==> src/rtl/acia_rx_if.sv <==
// ---------------------------------------------------------------------------
// acia_rx_if
// Signal bundle between the ACIA receiver and its surroundings: the
// baud-rate generator and serial line on one side, the CPU-side status/data
// register decode on the other.
//
//   BCLK      16x baud clock (asynchronous, treated as data)
//   RXD       serial receive line, idle high
//   WL        word length: 00=8, 01=7, 10=6, 11=5 bits
//   PAR_EN    parity bit present and checked
//   PAR_MODE  00=odd, 01=even, 10=mark, 11=space
//   RD_STB    one-cycle pulse on CPU read of the receive data register
//   RX_DATA   received character (unused upper bits 0)
//   RDRF      receive data register full
//   PE / FE   parity / framing error of the last loaded character
//   OVR       overrun
//
// master: the side driving line, baud clock and configuration.
// slave : the receiver itself.
// ---------------------------------------------------------------------------
interface acia_rx_if;
  logic       BCLK;
  logic       RXD;
  logic [1:0] WL;
  logic       PAR_EN;
  logic [1:0] PAR_MODE;
  logic       RD_STB;
  logic [7:0] RX_DATA;
  logic       RDRF;
  logic       PE;
  logic       FE;
  logic       OVR;

  modport master (
    output BCLK, RXD, WL, PAR_EN, PAR_MODE, RD_STB,
    input  RX_DATA, RDRF, PE, FE, OVR
  );

  modport slave (
    input  BCLK, RXD, WL, PAR_EN, PAR_MODE, RD_STB,
    output RX_DATA, RDRF, PE, FE, OVR
  );
endinterface

==> src/rtl/acia_rx.sv <==
// ---------------------------------------------------------------------------
// acia_rx
// 6551-compatible ACIA receiver. BCLK (16x baud) and RXD are synchronised
// into the CLK domain; each BCLK rising edge becomes a one-cycle tick that
// drives all bit timing. A frame is start / 5-8 data bits (LSB first) /
// optional parity / stop. The finished character is loaded into RX_DATA
// with PE/FE, or flagged as overrun if RDRF is still set.
//
// Ports:
//   CLK    system clock (at least 4x BCLK)
//   RESET  asynchronous, active-low reset
//   bus    acia_rx_if.slave (BCLK, RXD, WL, PAR_EN, PAR_MODE, RD_STB in;
//          RX_DATA, RDRF, PE, FE, OVR out, all registered)
//
// Parameter: SYNC_STAGES - synchroniser depth for BCLK and RXD (>= 2).
//
// Optional build macro ACIA_RX_MAJORITY_EN: every sample point becomes a
// 2-of-3 vote over three consecutive ticks, decided on the last one.
// ---------------------------------------------------------------------------
module acia_rx #(
  parameter int SYNC_STAGES = 2
) (
  input  logic     CLK,
  input  logic     RESET,
  acia_rx_if.slave bus
);

  localparam logic [2:0] S_IDLE   = 3'd0;
  localparam logic [2:0] S_START  = 3'd1;
  localparam logic [2:0] S_DATA   = 3'd2;
  localparam logic [2:0] S_PARITY = 3'd3;
  localparam logic [2:0] S_STOP   = 3'd4;

  // Decision points. The tick counter free-runs (wrapping 15->0) through a
  // frame, so only the START exit needs an explicit reload to keep every
  // later decision centred in its bit cell.
`ifdef ACIA_RX_MAJORITY_EN
  localparam logic [3:0] START_DEC  = 4'd9;
  localparam logic [3:0] START_EXIT = 4'd2;
  localparam logic [3:0] BIT_DEC    = 4'd0;
`else
  localparam logic [3:0] START_DEC  = 4'd7;
  localparam logic [3:0] START_EXIT = 4'd0;
  localparam logic [3:0] BIT_DEC    = 4'd15;
`endif

  function automatic logic exp_parity(input logic [7:0] data, input logic [1:0] mode);
    logic p;
    case (mode)
      2'b00:   p = ~(^data);
      2'b01:   p = ^data;
      2'b10:   p = 1'b1;
      2'b11:   p = 1'b0;
      default: p = 1'b0;
    endcase
    return p;
  endfunction

  logic [SYNC_STAGES-1:0] r_bclk_sync;
  logic [SYNC_STAGES-1:0] r_rxd_sync;
  logic                   r_bclk_prev;
  logic                   w_tick;
  logic                   w_rxd;
  logic                   w_sample;
  logic                   w_in_bit;
  logic                   w_dec_start;
  logic                   w_dec_bit;
  logic                   w_load;
  logic [2:0]             w_last_idx;

  logic [2:0] r_state;
  logic [3:0] r_tick_cnt;
  logic [2:0] r_bit_idx;
  logic       r_armed;
  logic [1:0] r_wl;
  logic       r_par_en;
  logic [1:0] r_par_mode;
  logic [7:0] r_shift;
  logic       r_pe_pend;

  logic [7:0] r_rx_data;
  logic       r_rdrf;
  logic       r_pe;
  logic       r_fe;
  logic       r_ovr;

  // Synchronise BCLK and RXD; RXD resets to the idle (mark) level.
  always_ff @(posedge CLK or negedge RESET) begin
    if (!RESET) begin
      r_bclk_sync <= '0;
      r_rxd_sync  <= '1;
      r_bclk_prev <= 1'b0;
    end else begin
      r_bclk_sync <= {r_bclk_sync[SYNC_STAGES-2:0], bus.BCLK};
      r_rxd_sync  <= {r_rxd_sync[SYNC_STAGES-2:0], bus.RXD};
      r_bclk_prev <= r_bclk_sync[SYNC_STAGES-1];
    end
  end

  assign w_tick      = r_bclk_sync[SYNC_STAGES-1] & ~r_bclk_prev;
  assign w_rxd       = r_rxd_sync[SYNC_STAGES-1];
  assign w_last_idx  = 3'd7 - {1'b0, r_wl};
  assign w_in_bit    = (r_state == S_DATA) || (r_state == S_PARITY) || (r_state == S_STOP);
  assign w_dec_start = w_tick && (r_state == S_START) && (r_tick_cnt == START_DEC);
  assign w_dec_bit   = w_tick && w_in_bit && (r_tick_cnt == BIT_DEC);
  assign w_load      = w_dec_bit && (r_state == S_STOP);

`ifdef ACIA_RX_MAJORITY_EN
  function automatic logic majority3(input logic a, input logic b, input logic c);
    return (a & b) | (a & c) | (b & c);
  endfunction

  logic [1:0] r_vote;
  logic       w_vote_en;

  assign w_vote_en = w_tick &&
                     (((r_state == S_START) && ((r_tick_cnt == 4'd7) || (r_tick_cnt == 4'd8))) ||
                      (w_in_bit && ((r_tick_cnt == 4'd14) || (r_tick_cnt == 4'd15))));

  // Hold the first two votes of each sample window.
  always_ff @(posedge CLK or negedge RESET) begin
    if (!RESET) begin
      r_vote <= 2'b11;
    end else if (w_vote_en) begin
      r_vote <= {r_vote[0], w_rxd};
    end else begin
      r_vote <= r_vote;
    end
  end

  assign w_sample = majority3(r_vote[1], r_vote[0], w_rxd);
`else
  assign w_sample = w_rxd;
`endif

  // Frame FSM: start detect, bit timing, deserialisation, parity check.
  always_ff @(posedge CLK or negedge RESET) begin
    if (!RESET) begin
      r_state    <= S_IDLE;
      r_tick_cnt <= 4'd0;
      r_bit_idx  <= 3'd0;
      r_armed    <= 1'b0;
      r_wl       <= 2'b00;
      r_par_en   <= 1'b0;
      r_par_mode <= 2'b00;
      r_shift    <= 8'h00;
      r_pe_pend  <= 1'b0;
    end else if (w_tick) begin
      case (r_state)
        S_IDLE: begin
          // armed needs a sampled mark first, so a held break cannot retrigger
          if (w_rxd) begin
            r_armed <= 1'b1;
          end else if (r_armed) begin
            r_state    <= S_START;
            r_tick_cnt <= 4'd0;
            r_armed    <= 1'b0;
            r_wl       <= bus.WL;
            r_par_en   <= bus.PAR_EN;
            r_par_mode <= bus.PAR_MODE;
            r_shift    <= 8'h00;
            r_pe_pend  <= 1'b0;
          end
        end
        S_START: begin
          if (w_dec_start) begin
            if (!w_sample) begin
              r_state    <= S_DATA;
              r_tick_cnt <= START_EXIT;
              r_bit_idx  <= 3'd0;
            end else begin
              r_state <= S_IDLE;
            end
          end else begin
            r_tick_cnt <= r_tick_cnt + 4'd1;
          end
        end
        S_DATA: begin
          r_tick_cnt <= r_tick_cnt + 4'd1;
          if (w_dec_bit) begin
            r_shift[r_bit_idx] <= w_sample;
            if (r_bit_idx == w_last_idx) begin
              r_state <= r_par_en ? S_PARITY : S_STOP;
            end else begin
              r_bit_idx <= r_bit_idx + 3'd1;
            end
          end
        end
        S_PARITY: begin
          r_tick_cnt <= r_tick_cnt + 4'd1;
          if (w_dec_bit) begin
            r_pe_pend <= (w_sample != exp_parity(r_shift, r_par_mode));
            r_state   <= S_STOP;
          end
        end
        S_STOP: begin
          r_tick_cnt <= r_tick_cnt + 4'd1;
          if (w_dec_bit) begin
            r_state <= S_IDLE;
            r_armed <= 1'b0;
          end
        end
        default: begin
          r_state <= S_IDLE;
          r_armed <= 1'b0;
        end
      endcase
    end
  end

  // CPU-visible register: load on stop sample, clear on read; a load in
  // the same cycle as a read behaves as if the register were empty.
  always_ff @(posedge CLK or negedge RESET) begin
    if (!RESET) begin
      r_rx_data <= 8'h00;
      r_rdrf    <= 1'b0;
      r_pe      <= 1'b0;
      r_fe      <= 1'b0;
      r_ovr     <= 1'b0;
    end else if (w_load) begin
      if (!r_rdrf || bus.RD_STB) begin
        r_rx_data <= r_shift;
        r_pe      <= r_pe_pend;
        r_fe      <= ~w_sample;
        r_rdrf    <= 1'b1;
        r_ovr     <= 1'b0;
      end else begin
        r_ovr <= 1'b1;
      end
    end else if (bus.RD_STB) begin
      r_rdrf <= 1'b0;
      r_ovr  <= 1'b0;
    end else begin
      r_rdrf <= r_rdrf;
    end
  end

  assign bus.RX_DATA = r_rx_data;
  assign bus.RDRF    = r_rdrf;
  assign bus.PE      = r_pe;
  assign bus.FE      = r_fe;
  assign bus.OVR     = r_ovr;

endmodule

==> src/flat_wrapper.sv <==
// flat-port wrapper written by rule: the top's interface ports become plain ports
module acia_rx_flat 
#(
  parameter int SYNC_STAGES = 2
)
  (CLK, RESET, bus_BCLK, bus_RXD, bus_WL, bus_PAR_EN, bus_PAR_MODE, bus_RD_STB, bus_RX_DATA, bus_RDRF, bus_PE, bus_FE, bus_OVR);
  acia_rx_if bus_i ();
  input  logic CLK;
  input  logic RESET;
  input wire logic [$bits(bus_i.BCLK)-1:0] bus_BCLK;
  input wire logic [$bits(bus_i.RXD)-1:0] bus_RXD;
  input wire logic [$bits(bus_i.WL)-1:0] bus_WL;
  input wire logic [$bits(bus_i.PAR_EN)-1:0] bus_PAR_EN;
  input wire logic [$bits(bus_i.PAR_MODE)-1:0] bus_PAR_MODE;
  input wire logic [$bits(bus_i.RD_STB)-1:0] bus_RD_STB;
  output wire logic [$bits(bus_i.RX_DATA)-1:0] bus_RX_DATA;
  output wire logic [$bits(bus_i.RDRF)-1:0] bus_RDRF;
  output wire logic [$bits(bus_i.PE)-1:0] bus_PE;
  output wire logic [$bits(bus_i.FE)-1:0] bus_FE;
  output wire logic [$bits(bus_i.OVR)-1:0] bus_OVR;
  assign bus_i.BCLK = bus_BCLK;
  assign bus_i.RXD = bus_RXD;
  assign bus_i.WL = bus_WL;
  assign bus_i.PAR_EN = bus_PAR_EN;
  assign bus_i.PAR_MODE = bus_PAR_MODE;
  assign bus_i.RD_STB = bus_RD_STB;
  assign bus_RX_DATA = bus_i.RX_DATA;
  assign bus_RDRF = bus_i.RDRF;
  assign bus_PE = bus_i.PE;
  assign bus_FE = bus_i.FE;
  assign bus_OVR = bus_i.OVR;
  acia_rx #(.SYNC_STAGES(SYNC_STAGES)) u_core (.CLK(CLK), .RESET(RESET), .bus(bus_i));
endmodule
==> config.mk <==
export PLATFORM = ihp-sg13g2
export DESIGN_NAME = acia_rx_flat
export DESIGN_NICKNAME = d
export VERILOG_FILES = /design/src/rtl/acia_rx_if.sv /design/src/rtl/acia_rx.sv /design/src/flat_wrapper.sv
export SDC_FILE = /design/constraint.sdc
export NUM_CORES = 1
export LEC_CHECK = 0
export BUFFER_PORTS_ARGS = -buffer_cell sg13g2_buf_4
export CAP_MARGIN = 20
export CORE_MARGIN = 35
export CORE_UTILIZATION = 40
export CTS_CLUSTER_SIZE = 4
export DETAILED_ROUTE_END_ITERATION = 8
export PLACE_DENSITY = 0.55
export REMOVE_ABC_BUFFERS = 1
export SLEW_MARGIN = 20
export SYNTH_ARGS = -nofsm -noshare
export SYNTH_HDL_FRONTEND = slang
export SYNTH_SLANG_ARGS = --single-unit
==> constraint.sdc <==
create_clock -name CLK -period 1.55 [get_ports CLK]
set_input_delay 0.0775 -clock CLK [delete_from_list [all_inputs] [get_ports CLK]]
set_output_delay 0.0775 -clock CLK [all_outputs]
set_load 0.05 [all_outputs]
==> reports/qor.yml <==
synth_mux_area_share_pct: 9.11
die_h_um: 167
grt_pass1_wl_mm: 10.1
drv_slew: 0
place_inst: 232
cts_buffers: 9
yosys_warnings: 1
wl_mm: 6.30
setup_violations: 0
core_um2: 8800
pwr-share-seq_pct: 65.6
gp_congestion: 0.513
rrSetupSlack_ns: 0.19
viasPerCell: 6.28
wl_metal2_mm: 3.05
clock_skew_ns: 0.00787
synth_compound_area_share_pct: 12.1
synth-simple-area-share_pct: 16.6
dr_total_vias: 1571
dp_slack_ns: 0.188
synth_cell_types: 28
grt_pass1_vias: 1596
fp-row-count: 24
first_pass_iters: 4
hp-start: "bus_PAR_EN"
drv_fanout: 0
post-cts-setup-buffers: 0
cts_hold_buffers: 3
io_pins: 22
layout-drive-gt1-share_pct: 13.6
critPathCaptureType: "register"
pwr-share-comb_pct: 16.8
areaGrowthSynthToFinish_pct: 13.7
ir_worst_vdd_uv: 5990
cts_buffer_depth: 2
fmax_mhz: 738
pwr-share-clk_pct: 17.5
grt_start_max_net_pins: 9
wl_per_cell_um: 25.2
post-route-util_pct: 48.9
syn_area_um2: 3780
yosysTopAreaCell: "dfrbpq_1"
hold_viol_final: 0
ant_nets: 0
synth_xor_area_share_pct: 4.22
fp.dieArea_um2: 28000
grt_remaining_overflow: 0
r2r_end: "u_core.bus.RX_DATA[7]$_DFFE_PN0P_"
place_hpwl_mm: 4.99
avgSynthCellArea_um2: 18.2
max_slew_margin_pct: 83.7
wl_metal4_um: 60
synth_comb_area_leader: "simple AND/OR/NAND/NOR gates"
port_buffers: 21
yosys-top-cells-area: "dfrbpq_1, mux2_1, o21ai_1"
worst_pin_slew_ns: 0.410
crit_type: "reg2reg"
insertedDiodeCount: 0
outcome: "completed"
tns_ns: 0
r2r_cells: 6
cts.sinks: 42
critPathMaxFanout: 8
synth.top_cell.area_share_pct: 54.4
layout_setup_ws_ns: 0.194
metal3WireLength_mm: 3.20
cts_resized: 0
switchingPower_uw: 573
synth_cells: 208
rsz0062_at_grt: "no"
fin_crit_ns: 1.36
path_clk_slew_ns: 0.05
holdPathEnd: "u_core.r_par_en$_DFFE_PN0P_"
crit_arrival_ns: 1.46
period_share_pct: 87.5
cap_violations: 0
timing.rr.start: "u_core.r_tick_cnt[3]$_DFFE_PN0P_"
antenna_found_initial: 0
tap-cell-count: 0
cts_tree: "done"
pwr_density_cell_nw_per_um2: 619
clock_latency_ns: 0.23
track_usage_pct: 3.18
hp-class: "in2reg"
drt_iter0_drc: 125
p_leak_nw: 303
instances_no_fill: 250
start_util_pct: 43.0
switching_share_pct: 21.5
ys_seq_elements: 42
required_ns: 1.66
cts_root_buf: "buf_4"
drc: 0
ys_seq_area_share_pct: 54.4
fin_nets: 256
die_w_um: 167
holdPathStages: 2
whs_ns: 0.0344
h-tree-depth: 3
intPower_mw: 2.09
critPathLaunchType: "register"
-- layout make-up --
cell class | count | area (µm²)
timing repair buffer | 36 | 446
sequential | 42 | 2060
fill | 510 | 4490
clock buffer | 9 | 131
multi-input combinational | 149 | 1590
inverter | 8 | 43.5
clock inverter | 6 | 32.7
-- metal layers --
| metal | global-route usage, % | share of wire [%] | vias up |
|---|---|---|---|
| Metal5 | 0 | 0 | - |
| Metal4 | 0 | 0.95 | 0 |
| Metal3 | 5.81 | 51 | 20 |
| Metal2 | 7.01 | 48 | 715 |
| Metal1 | - | - | 836 |
-- critical path, cell delays in order, from the launching register on --
cell and delay, ns:
dfrbpq_1 0.25, nand3b_1 0.16, or2_1 0.21, nor2_1 0.11, nand2_1 0.13, buf_1 0.20
mux2_1 0.17
-- cell families (layout without fill, tap and decap cells) --
family | Yosys count | count (layout)
flip-flops | 42 | 42
AND/OR/NAND/NOR | 70 | 70
buffers and inverters | 17 | 59
multiplexers | 19 | 19
XOR/XNOR | 11 | 11
AO/OA/AOI/OAI | 49 | 49
-- worst max-delay path by stage --
stage                                startpoint                                end  slack, ns  cells past startpoint
2_1_floorplan  u_core.r_tick_cnt[0]$_DFFE_PN0P_          u_core.bus.FE$_DFFE_PN0P_       0.28                      5
3_3_place_gp      u_core.r_state[0]$_DFFE_PN0P_    u_core.r_bit_idx[1]$_DFFE_PN0P_       0.21                      6
3_5_place_dp   u_core.r_tick_cnt[3]$_DFFE_PN0P_  u_core.bus.RX_DATA[1]$_DFFE_PN0P_       0.19                      6
4_1_cts        u_core.r_tick_cnt[3]$_DFFE_PN0P_  u_core.bus.RX_DATA[4]$_DFFE_PN0P_       0.18                      6
5_1_grt        u_core.r_tick_cnt[0]$_DFFE_PN0P_      u_core.r_shift[0]$_DFFE_PN0P_       0.07                      6
6_report       u_core.r_tick_cnt[3]$_DFFE_PN0P_  u_core.bus.RX_DATA[7]$_DFFE_PN0P_       0.19                      6
-- power by group through the flow --
stage               registers, mW  clock network, mW  logic (mW)
detailed placement           1.77                  0       0.438
finish                       1.75              0.466       0.448
global route                 1.76              0.522       0.491
global placement             1.76                  0       0.429
CTS                          1.75              0.483       0.444
floorplan                    1.77                  0       0.293
-- sequential cells by signal (all words and copies together) (netlist names), 2 cells and up --
register	flops
u_core.r_bit_idx	3
u_core.r_state	3
u_core.r_rxd_sync	2
u_core.r_par_mode	2
u_core.bus.RX_DATA	8
u_core.r_shift	8
u_core.r_wl	2
u_core.r_bclk_sync	2
u_core.r_tick_cnt	4
-- cells in the mapped netlist (all sizes together) --
cell	instances
inv	8
nor3	5
or3	2
a221oi	1
a21oi	11
buf	9
mux2	19
and2	2
a21o	1
nand2	14
nand3b	4
nor4	1
a22oi	2
nor2b	4
xor2	4
o21ai	34
dfrbpq	42
and3	1
xnor2	7
nand3	9
nand2b	7
or2	4
and4	1
nand4	4
nor2	12
-- placed cells by master (no fill, tap or decap), drive strengths merged, types with 2 or more instances in the layout --
cell	n
dfrbpq	42
buf	42
o21ai	34
mux2	19
inv	14
nand2	14
nor2	12
a21oi	11
nand3	9
nand2b	7
xnor2	7
nor3	5
nand4	4
or2	4
xor2	4
nand3b	4
nor2b	4
dlygate4sd3	3
a22oi	2
and2	2
or3	2
-- metrics by stage --
stage / power (mW) / area [µm²]
floorplan: 2.06 / 3690
global placement: 2.19 / 4090
detailed placement: 2.20 / 4090
CTS: 2.67 / 4300
global route: 2.77 / 4300
finish: 2.66 / 4300
No activity file was read; power rests on OpenSTA's default activity.
